## config.mk

```make
export PLATFORM = asap7
export DESIGN_NAME = run_ctrl
export DESIGN_NICKNAME = d
export VERILOG_FILES = /design/src/rtl/run_ctrl.sv
export SDC_FILE = /design/constraint.sdc
export NUM_CORES = 1
export LEC_CHECK = 0
export BUFFER_PORTS_ARGS = -buffer_cell BUFx3_ASAP7_75t_R
export CAP_MARGIN = 10
export CORE_UTILIZATION = 30
export CORNER = WC
export CTS_CLUSTER_SIZE = 16
export DETAILED_ROUTE_END_ITERATION = 10
export SYNTH_ARGS = -nofsm -noshare
export SYNTH_HDL_FRONTEND = slang
export SYNTH_SLANG_ARGS = --single-unit
```

## constraint.sdc

```tcl
# times in ps, capacitances in fF
create_clock -name clk -period 490 [get_ports clk]
set_clock_uncertainty 5 [all_clocks]
set_input_delay 98 -clock clk [delete_from_list [all_inputs] [get_ports clk]]
set_output_delay 98 -clock clk [all_outputs]
set_load 2 [all_outputs]
```

## src/rtl/run_ctrl.sv

```systemverilog
// run_ctrl: idle/run/done sequencer issuing len_i step requests over a req/ack handshake.
// Optional watchdog enabled by defining RUN_CTRL_TIMEOUT_EN.
module run_ctrl #(
    parameter int unsigned CNT_W   = 8,
    parameter int unsigned TIMEOUT = 255
) (
    input  logic             clk,
    input  logic             rst,
    input  logic             start_i,
    input  logic [CNT_W-1:0] len_i,
    input  logic             abort_i,
    input  logic             clear_i,
    output logic             step_req_o,
    input  logic             step_ack_i,
    output logic [CNT_W-1:0] step_idx_o,
    output logic             idle_o,
    output logic             run_o,
    output logic             done_o,
    output logic             err_o
);

    localparam logic [1:0] ST_IDLE = 2'd0;
    localparam logic [1:0] ST_RUN  = 2'd1;
    localparam logic [1:0] ST_DONE = 2'd2;

    logic [1:0]       state_q, state_d;
    logic [CNT_W-1:0] idx_q, idx_d;
    logic [CNT_W-1:0] len_q, len_d;
    logic             err_q, err_d;
    logic             hs;
    logic             last_step;

`ifdef RUN_CTRL_TIMEOUT_EN
    localparam int unsigned WD_W = (TIMEOUT < 1) ? 1 : $clog2(TIMEOUT + 1);
    logic [WD_W-1:0] wd_q, wd_d;
    logic            wd_expire;

    assign wd_expire = (wd_q == WD_W'(TIMEOUT - 1));
`endif

    assign hs        = step_req_o & step_ack_i;
    assign last_step = (idx_q == (len_q - CNT_W'(1)));

    // Next-state and datapath update
    always_comb begin
        state_d = state_q;
        idx_d   = idx_q;
        len_d   = len_q;
        err_d   = err_q;
`ifdef RUN_CTRL_TIMEOUT_EN
        wd_d    = wd_q;
`endif
        case (state_q)
            ST_IDLE: begin
                if (start_i) begin
                    len_d   = len_i;
                    idx_d   = '0;
                    err_d   = 1'b0;
                    state_d = (len_i != '0) ? ST_RUN : ST_DONE;
`ifdef RUN_CTRL_TIMEOUT_EN
                    wd_d    = '0;
`endif
                end
            end
            ST_RUN: begin
                if (abort_i) begin
                    state_d = ST_IDLE;
                    idx_d   = '0;
                    err_d   = 1'b0;
                end else if (hs) begin
`ifdef RUN_CTRL_TIMEOUT_EN
                    wd_d = '0;
`endif
                    if (last_step) begin
                        state_d = ST_DONE;
                    end else begin
                        idx_d = idx_q + CNT_W'(1);
                    end
                end
`ifdef RUN_CTRL_TIMEOUT_EN
                else begin
                    wd_d = wd_q + WD_W'(1);
                    if (wd_expire) begin
                        state_d = ST_DONE;
                        err_d   = 1'b1;
                    end
                end
`endif
            end
            ST_DONE: begin
                // Start takes priority over clear; abort acts as clear here
                if (start_i) begin
                    len_d   = len_i;
                    idx_d   = '0;
                    err_d   = 1'b0;
                    state_d = (len_i != '0) ? ST_RUN : ST_DONE;
`ifdef RUN_CTRL_TIMEOUT_EN
                    wd_d    = '0;
`endif
                end else if (clear_i || abort_i) begin
                    state_d = ST_IDLE;
                    idx_d   = '0;
                    err_d   = 1'b0;
                end
            end
            default: begin
                state_d = ST_IDLE;
                idx_d   = '0;
                err_d   = 1'b0;
            end
        endcase
    end

    always_ff @(posedge clk) begin
        if (rst) begin
            state_q <= ST_IDLE;
            idx_q   <= '0;
            len_q   <= '0;
            err_q   <= 1'b0;
        end else begin
            state_q <= state_d;
            idx_q   <= idx_d;
            len_q   <= len_d;
            err_q   <= err_d;
        end
    end

`ifdef RUN_CTRL_TIMEOUT_EN
    always_ff @(posedge clk) begin
        if (rst) begin
            wd_q <= '0;
        end else begin
            wd_q <= wd_d;
        end
    end
`endif

    // Status decoded purely from state registers
    assign run_o      = (state_q == ST_RUN);
    assign done_o     = (state_q == ST_DONE);
    assign idle_o     = ~(run_o | done_o);
    assign step_req_o = run_o;
    assign step_idx_o = idx_q;
`ifdef RUN_CTRL_TIMEOUT_EN
    assign err_o      = err_q;
`else
    assign err_o      = 1'b0;
`endif

endmodule

```

==> impl_metrics.tcl, run 1 <==
set metrics [dict create \
    firstDrtPassIters 4 \
    drc 0 \
    rsz0062_at_grt "no" \
    core_sq_um 67.36 \
    yosys.area.top_type "DFFHQNx1" \
    reg2reg_from "len_q[0]" \
    vias_per_cell 6.339 \
    required_ps 534 \
    path_class "flip-flop to flip-flop" \
    die_y_um 10.39 \
    syn_avg_cell_area_sq_um 0.1274 \
    worst-path-stages 6 \
    finalCriticalPeriod_ps 481.3 \
    grt_pass1_wl_um 666 \
    numCtsBuffers 3 \
    diodes 0 \
    worstSetupEndpoint "step_idx_o[5]" \
    leakagePower_uw 0.2993 \
    routed_wl_um 414 \
    cts_tree "built" \
    r2r_cells 6 \
    cts.htree.levels 1 \
    startpoint "len_q[0]" \
    clockBufferDepth 2 \
    highest_layer "M5" \
    vias 1572 \
    io_pins 27 \
    rows 30 \
    nNetsFinal 203 \
    gp_congestion 0.5636 \
    p_per_area_nw_per_um2 3843 \
    start_kind "flip-flop" \
    grt_max_degree 18 \
    setup_viol 0 \
    crit_slowest_cell "DFFHQNx1" \
    drive_gt1_share_pct 49.47 \
    die-area_sq_um 108.0 \
    wl_m3_um 188 \
    dp_slack_ps 18.78 \
    max-cap-violations 0 \
    r2r_slack_ps 9 \
    cp_common_cell "AO211x2" \
    syn_nets 180 \
    setup_tns_ps 0 \
    syn_area_sq_um 21.14 \
    worstSkewPairLatency_ps 69 \
    area_delta_synth_final_pct 17.38 \
    cp-end-kind "flip-flop" \
    setup_ws_ps 8.721 \
    grt_pass1_vias 1411 \
    cts_resized 0 \
    ys_ff_latch 18 \
    min_path_type "input port to flip-flop" \
    outcome "completed" \
    drt_iter0_markers 24 \
    syn_inst 166 \
    path_clk_slew_ps 49 \
    critical_path_arrival_ps 525 \
    m4_length_um 33 \
    worstMarginPinSlew_ps 207.3 \
    dpl.hpwl_um 328.9 \
    cpPeakStageDelay_ps 121 \
    min_period_over_period_pct 98.22 \
    critPathTopFamily "simple AND/OR/NAND/NOR gates" \
    synth.area.top_cells "DFFHQNx1, OA211x2, NAND2x1" \
    start_util_pct 31.39 \
    io_buffers 25 \
    grt_remaining_overflow 0 \
    die_w_um 10.39 \
    antenna_left 0 \
    ys_types 36 \
    synth_top_area_share_pct 24.83 \
    hold_viol_final 0 \
    grt_use_total_pct 4.761 \
    cts.sinks 18 \
    wl_per_cell_um 1.669 \
    clock-root-buffer "BUFx2" \
    m2Wirelength_um 182 \
    fmax_mhz 2078 \
    cp_max_fo 10 \
    r2r-end "step_idx_o[5]" \
    drv_slew 0 \
    critical_path.cell_chain "AND4x2, XNOR2x1, AO211x2, AO211x2, AND5x1, OA31x2" \
    yosys_warnings 1 \
    critical_path_buf_inv_count 0 \
    vdd_drop_max_mv 1.095 \
    relSlewSlack_pct 35.21 \
    ys_seq_area_share_pct 24.83 \
]
## cell families after synthesis
family,after synthesis,synth area share (%)
buffers and inverters,32,9.655
AO/OA/AOI/OAI,46,29.79
XOR/XNOR,11,8.414
other,1,0.2069
flip-flops,18,24.83
AND/OR/NAND/NOR,58,27.10
## cells in the final DEF (no fill, tap or decap), drive strengths merged, types with 7 or more instances in the layout
cell | synthesis | layout
INV | 14 | 14
XNOR2 | 7 | 7
OA211 | 14 | 14
NOR2 | 8 | 8
AND3 | 7 | 7
DFFHQN | 18 | 18
BUF | 18 | 40
NAND2 | 14 | 14
AND2 | 9 | 9
## metrics by stage
step                      util (%)  cell area, sq um  power (uW)  cells  hold slack (ps)
after CTS                    36.60             24.65       95.71    246            26.78
after detailed placement     36.10             24.32       77.50    242            110.5
after global routing         36.84             24.82       98.73    248            25.44
final                        36.84             24.82       95.36    248            28.40
after global placement       36.10             24.32       77.46    242            110.3
after floorplan                  -             21.14       72.72    166            86.00
## repair_timing
item / 4_1_cts / 5_1_grt
hold buffers: 0 / 0
setup endpoints to repair: 0 / 2
setup buffers: 0 / 2
## worst register-to-register path: cells and delay by family (launching register included)
kind | cells | stage delay (ps)
DFF | 1 | 121
and+or+nand+nor | 2 | 153
xor gates and xnor gates | 1 | 40
AOI/OAI and AO/OA | 3 | 144
## where the power goes
| group | internal, uW | switching, uW | total (uW) | leakage [uW] |
|---|---|---|---|---|
| Clock | 7.81 | 11.1 | 18.9 | 0.00471 |
| Sequential | 37.2 | 3.53 | 40.7 | 0.0482 |
| Combinational | 18.1 | 17.4 | 35.7 | 0.246 |
## area by class of cell
type	count	area, sq um
Tap cell	60	1.750
Inverter	14	0.6269
Tie cell	1	0.04374
Fill cell	335	42.54
Timing Repair Buffer	36	3.003
Clock buffer	4	0.3353
Sequential cell	18	5.249
Multi-Input combinational cell	115	13.81
## synth_stat cells (all sizes together)
cell type	count
OR2	1
TIELO	1
OA31	4
NAND2	14
OR4	1
AOI22	1
OA211	14
BUF	18
AND3	7
AND4	6
AOI211	4
NOR3	1
AO31	1
OAI21	4
INV	14
OR5	2
NAND3	1
XOR2	4
XNOR2	7
AND2	9
NOR2	8
AND5	4
OR3	4
AO32	2
OAI22	1
OA21	5
AO22	1
DFFHQN	18
AO211	3
AO21	6
## worst min-delay path by stage
| stage | start | to | slack (ps) | cells after the start |
|---|---|---|---|---|
| after floorplan | rst | state_q[1] | 86 | 1 |
| after global placement | rst | state_q[1] | 110 | 2 |
| after detailed placement | rst | state_q[1] | 111 | 2 |
| after CTS | rst | state_q[1] | 27 | 2 |
| after global routing | rst | state_q[1] | 25 | 2 |
| final | rst | state_q[1] | 28 | 2 |
## sequential cells by signal (all words and copies together) (netlist names)
register    cells
state_q         2
len_q           8
step_idx_o      8
## per-layer routing
layer / vias up / GRT usage, %
M1: 630 / -
M2: 843 / 11.37
M3: 80 / 8.693
M4: 19 / 2.033
M5: 0 / 1.115
M6: 0 / 0
M7: - / 0
Power figures use the tool's default switching activity.
==> run 2: changes to the inputs <==
--- a/config.mk
+++ b/config.mk
@@ -6,11 +6,12 @@
 export NUM_CORES = 1
 export LEC_CHECK = 0
 export BUFFER_PORTS_ARGS = -buffer_cell BUFx3_ASAP7_75t_R
-export CAP_MARGIN = 10
+export CAP_MARGIN = 20
 export CORE_UTILIZATION = 30
 export CORNER = WC
 export CTS_CLUSTER_SIZE = 16
 export DETAILED_ROUTE_END_ITERATION = 10
+export PLACE_DENSITY = 0.49
 export SYNTH_ARGS = -nofsm -noshare
 export SYNTH_HDL_FRONTEND = slang
 export SYNTH_SLANG_ARGS = --single-unit
==> run 2 against run 1 <==
  * Clock power about the same
  * Highest routed layer unchanged
  * Die area unchanged
  * Worst hold slack worse by 1.4 ps
  * Sequential share of layout area up 0.20 points
  * Largest power group unchanged
  * Total power about the same
  * Combinational power down 2%
  * Non-clock buffer count down 3
  * Clock-buffer cell count unchanged
  * First-iteration DRC count down 50%
  * Global-route usage up 0.15 points
  * Maximum frequency up 1.5%
  * Via count down 2.2%
==> impl_metrics.tcl, run 2 (synthesized netlist as in run 1, its figures left out) <==
set metrics [dict create \
    finalCriticalPeriod_ps 474.2 \
    p_per_area_nw_per_um2 3882 \
    firstDrtPassIters 3 \
    cts_setup_buffers 0 \
    finalInstanceArea_sq_um 24.58 \
    max-cap-violations 0 \
    die-area_sq_um 108.0 \
    nNetsFinal 200 \
    cts.htree.levels 1 \
    required_ps 534 \
    min_path_type "input port to flip-flop" \
    clockBufferDepth 2 \
    min_period_over_period_pct 96.77 \
    fin_cells 245 \
    holdCritStartpoint "rst" \
    drt_iter0_markers 12 \
    cts.sinks 18 \
    worstSkewPairLatency_ps 69 \
    dp_slack_ps 21.35 \
    setup_ws_ps 15.82 \
    leakagePower_uw 0.2949 \
    vdd_drop_max_mv 0.9268 \
    setup_tns_ps 0 \
    grt_pass1_wl_um 684 \
    die_y_um 10.39 \
    final_cell_mix "BUFx3, DFFHQNx1, NAND2x1, OA211x2, INVx1" \
    drc 0 \
    io_pins 27 \
    post-place-cells 240 \
    cp_max_fo 10 \
    path_class "flip-flop to flip-flop" \
    drv_slew 0 \
    holdPathEnd "state_q[1]" \
    setup_viol 0 \
    outcome "completed" \
    worstMarginPinSlew_ps 207.6 \
    antenna_left 0 \
    rsz0062_at_grt "no" \
    grt_remaining_overflow 0 \
    drive_gt1_share_pct 48.65 \
    reg2reg_from "len_q[1]" \
    m2Wirelength_um 181 \
    gp_congestion 0.5386 \
    grt_max_degree 18 \
    wl_per_cell_um 1.743 \
    place_area_sq_um 24.17 \
    vias_per_cell 6.278 \
    io_buffers 25 \
    clock-root-buffer "BUFx2" \
    die_w_um 10.39 \
    hold_viol_final 0 \
    cp-end-kind "flip-flop" \
    fmax_mhz 2109 \
    start_util_pct 31.39 \
    m4_length_um 27 \
    critical_path_arrival_ps 518 \
    whs_path_depth 2 \
    ctsHoldBuffers 0 \
    area_delta_synth_final_pct 16.28 \
    grt_pass1_vias 1469 \
    r2r_slack_ps 16 \
    rows 30 \
    core_sq_um 67.36 \
    final_common_cell "BUFx3" \
    cts_tree "built" \
    relSlewSlack_pct 35.13 \
    routed_wl_um 427 \
    path_clk_slew_ps 52 \
    whs_ps 26.97 \
    start_kind "flip-flop" \
    wl_m3_um 200 \
    r2r-end "step_idx_o[3]" \
    cts_resized 0 \
    dpl.hpwl_um 331.5 \
    r2r_cells 6 \
    vias 1538 \
    grt_use_total_pct 4.915 \
    diodes 0 \
    numCtsBuffers 3 \
]
## run 2: cell types whose count changed in the layout (fill, tap and decap cells not counted)
| cell | previous run | this run |
|---|---|---|
| BUFx3 | 26 | 25 |
| BUFx2 | 13 | 11 |
## run 2: how the worst max path moves through the flow
| stage | from | to | slack, ps | depth (start not counted) |
|---|---|---|---|---|
| 6_report | len_q[1] | step_idx_o[3] | 16 | 6 |
| 3_3_place_gp | len_q[1] | step_idx_o[5] | 25 | 6 |
| 3_5_place_dp | len_q[1] | step_idx_o[3] | 21 | 6 |
| 2_1_floorplan | len_q[1] | state_q[0] | 39 | 7 |
| 4_1_cts | len_q[1] | step_idx_o[3] | 13 | 6 |
| 5_1_grt | len_q[1] | step_idx_o[3] | 0.2 | 6 |
## run 2: area by class of cell
cell class / count / area (sq um)
clock buffer: 4 / 0.3353
fill: 331 / 42.78
inverter: 14 / 0.6269
multi-input combinational: 115 / 13.81
sequential: 18 / 5.249
tap: 60 / 1.750
tie: 1 / 0.04374
timing repair buffer: 33 / 2.770
## run 2: metal layers
layer | vias to the layer above | share of wire (%) | global-route usage, %
M7 | - | 0 | 0
M6 | 0 | 0 | 0
M5 | 0 | 4.0 | 2.075
M4 | 14 | 6.3 | 1.589
M3 | 64 | 47 | 9.233
M2 | 836 | 42 | 11.08
M1 | 624 | - | -
## run 2: metrics by stage
| step | total power [uW] | util, % |
|---|---|---|
| floorplan | 72.72 | - |
| global placement | 77.43 | 35.89 |
| detailed placement | 77.40 | 35.89 |
| CTS | 96.05 | 36.39 |
| global route | 98.97 | 36.49 |
| finish | 95.43 | 36.49 |
## run 2: critical path, cell delays in order, from the launching register on
cell      delay [ps]
DFFHQNx1         120
XOR2x2            80
OR3x1             35
AO211x2           45
AO211x2           58
AND5x1            70
OA31x2            41
## run 2: power breakdown
group | switching, uW | internal [uW] | leakage [uW] | total (uW)
clock network | 11.4 | 7.82 | 0.00471 | 19.2
logic | 17.2 | 17.7 | 0.242 | 35.1
registers | 3.90 | 37.1 | 0.0482 | 41.1
total | 32.5 | 62.7 | 0.295 | 95.4
==> run 3: changes to the inputs <==
--- a/config.mk
+++ b/config.mk
@@ -5,13 +5,15 @@
 export SDC_FILE = /design/constraint.sdc
 export NUM_CORES = 1
 export LEC_CHECK = 0
+export ABC_AREA = 1
 export BUFFER_PORTS_ARGS = -buffer_cell BUFx3_ASAP7_75t_R
 export CAP_MARGIN = 20
 export CORE_UTILIZATION = 30
 export CORNER = WC
 export CTS_CLUSTER_SIZE = 16
 export DETAILED_ROUTE_END_ITERATION = 10
-export PLACE_DENSITY = 0.49
+export PLACE_DENSITY = 0.48
+export RECOVER_POWER = 50
 export SYNTH_ARGS = -nofsm -noshare
 export SYNTH_HDL_FRONTEND = slang
 export SYNTH_SLANG_ARGS = --single-unit
==> run 3 against run 2 <==
  * Register-to-register slack better by 5 ps
  * Maximum frequency up 1.2%
  * Total power up 7.4%
  * Largest power group is now combinational cells
  * Critical path depth up 3
  * Routed wire length down 0.94%
  * Clock-buffer cell count down 1
==> impl_metrics.tcl, run 3 <==
set metrics [dict create \
    cts_tree "built" \
    synth_xor_area_share_pct 4.678 \
    ys_types 29 \
    vias_per_cell 5.714 \
    min_path_type "input port to flip-flop" \
    grt_max_degree 11 \
    reg2reg_from "len_q[0]" \
    async_flop_share_pct 0 \
    dpl.hpwl_um 361.1 \
    routed_wl_um 423 \
    holdPathEnd "step_idx_o[0]" \
    p_comb_share_pct 45.8 \
    die-area_sq_um 119.8 \
    synth_ff_type "DFFHQNx1" \
    whs_path_depth 2 \
    rsz0062_at_grt "no" \
    antenna_left 0 \
    pwr-share-seq_pct 38.6 \
    required_ps 534 \
    cp_max_fo 7 \
    die_y_um 10.94 \
    cts_setup_buffers 0 \
    syn_area_sq_um 24.00 \
    die_w_um 10.94 \
    gp_congestion 0.5224 \
    synth-compound-area-share_pct 23.21 \
    setup_tns_ps 0 \
    critical_path.cell_chain "NAND2x2, NOR2x2, NAND2x2, NAND2x1, XOR2x2, NOR2x2, NAND3x2, NAND3x1, AOI21x1" \
    final_cell_mix "BUFx3, NAND2x1, INVx1" \
    yosys.area_share.adder_pct 0 \
    crit_slowest_cell "DFFHQNx1" \
    drc 0 \
    worstMarginPinSlew_ps 117.2 \
    clockBufferDepth 2 \
    ys_top_cells_by_count "NAND2x1, DFFHQNx1, AOI21x1, INVx1, OAI21x1" \
    grt_use_total_pct 4.634 \
    cts_resized 0 \
    p_per_area_nw_per_um2 3729 \
    yosys.area.top_type "DFFHQNx1" \
    synth.area.top_cells "DFFHQNx1, NAND2x1, AOI21x1" \
    min_period_over_period_pct 95.65 \
    intPower_uw 60.75 \
    wl_per_cell_um 1.511 \
    nNetsFinal 232 \
    wl_m3_um 203 \
    holdCritStartpoint "rst" \
    m4_length_um 23 \
    grt_remaining_overflow 0 \
    diodes 0 \
    hold_viol_final 0 \
    r2r_cells 9 \
    grt_pass1_vias 1552 \
    start_util_pct 31.17 \
    clock-root-buffer "BUFx2" \
    cp-end-kind "flip-flop" \
    path_clk_slew_ps 53 \
    drv_slew 0 \
    io_buffers 25 \
    r2r-end "step_idx_o[2]" \
    critPathTopFamily "simple AND/OR/NAND/NOR gates" \
    drive_gt1_share_pct 39.35 \
    numCtsBuffers 3 \
    yosys_warnings 1 \
    io_pins 27 \
    outcome "completed" \
    critical_path_buf_inv_count 0 \
    setup_viol 0 \
    ys_seq_area_share_pct 21.87 \
    path_class "flip-flop to flip-flop" \
    ctsHoldBuffers 0 \
    rows 32 \
    cpPeakStageDelay_ps 128 \
    firstDrtPassIters 2 \
    critical_path_arrival_ps 513 \
    syn_inst 193 \
    clockPowerShare_pct 15.6 \
    max-cap-violations 0 \
    finalCriticalPeriod_ps 468.7 \
    synth_most_common_cell "NAND2x1" \
    vias 1600 \
    vdd_drop_max_mv 0.8328 \
    fmax_mhz 2134 \
    worstSkewPairLatency_ps 69 \
    drt_iter0_markers 31 \
    leakagePower_uw 0.3100 \
    start_kind "flip-flop" \
    switching_share_pct 40.41 \
    netSwitchingPower_uw 41.41 \
    final_common_cell "BUFx3" \
    cts.htree.levels 1 \
    core_sq_um 76.98 \
    r2r_slack_ps 21 \
    area_delta_synth_final_pct 14.52 \
    syn_nets 207 \
    cts.sinks 18 \
    syn_avg_cell_area_sq_um 0.1243 \
    ys_ff_latch 18 \
    synth_comb_area_leader "simple AND/OR/NAND/NOR gates" \
    whs_ps 46.37 \
    synth_top_area_share_pct 21.87 \
    m2Wirelength_um 185 \
    grt_pass1_wl_um 713 \
    relSlewSlack_pct 63.38 \
    yosys.area_share.simple_pct 39.43 \
]
[run 3: cell types whose count changed in the layout (fill, tap and decap cells not counted), sizes merged, moves of 5 or more]
cell	change
INV	+14
OA21	+9
NAND3	+12
OAI21	+11
XNOR2	-5
NAND2	+15
OA211	-12
AOI21	+17
AND2	-6
NOR2	+12
AND4	-6
[run 3: cell type report]
cell class              count  area [sq um]
fillers                   405         49.50
multi-input cells         136         16.15
flip-flops and latches     18         5.249
repair buffers             30         2.566
well taps                  64         1.866
inverters                  28         1.385
clock buffers               3        0.2187
tie cells                   1       0.04374
[run 3: worst max-delay path by stage]
stage	start	end	depth (start not counted)
after floorplan	len_q[2]	step_idx_o[0]	9
after global placement	len_q[0]	state_q[1]	11
after detailed placement	len_q[0]	state_q[1]	11
after CTS	len_q[0]	state_q[1]	11
after global routing	len_q[0]	step_idx_o[0]	9
final	len_q[0]	step_idx_o[2]	9
[run 3: cell families after synthesis]
| kind of cell | after synthesis |
|---|---|
| buffers and inverters | 38 |
| AOI/OAI and AO/OA | 50 |
| and+or+nand+nor | 79 |
| xor gates and xnor gates | 7 |
| other | 1 |
| DFF | 18 |
[run 3: per-stage QoR]
| stage | utilization [%] | std cells | worst slack [ps] | instance area (sq um) | total power (uW) |
|---|---|---|---|---|---|
| 2_1_floorplan | - | 193 | 51.52 | 24.00 | 83.62 |
| 3_3_place_gp | 35.45 | 277 | 23.91 | 27.29 | 88.66 |
| 3_5_place_dp | 35.45 | 277 | 21.06 | 27.29 | 88.64 |
| 4_1_cts | 35.74 | 280 | 17.68 | 27.51 | 103.6 |
| 5_1_grt | 35.70 | 280 | 0.3660 | 27.48 | 106.9 |
| 6_report | 35.70 | 280 | 21.31 | 27.48 | 102.5 |
[run 3: per-layer routing]
metal	GRT usage (%)	part of all wire [%]	up-vias
M6	0	0	0
M2	10.67	44	862
M5	1.277	2.6	0
M7	0	0	-
M3	8.970	48	57
M1	-	-	665
M4	1.595	5.4	16
[run 3: power by group through the flow]
stage | clock network [uW] | registers [uW] | logic, uW
2_1_floorplan | 0 | 40.5 | 43.1
3_3_place_gp | 0 | 41.1 | 47.5
3_5_place_dp | 0 | 41.1 | 47.5
4_1_cts | 16.3 | 39.7 | 47.6
5_1_grt | 17.5 | 39.8 | 49.6
6_report | 16.0 | 39.6 | 46.9
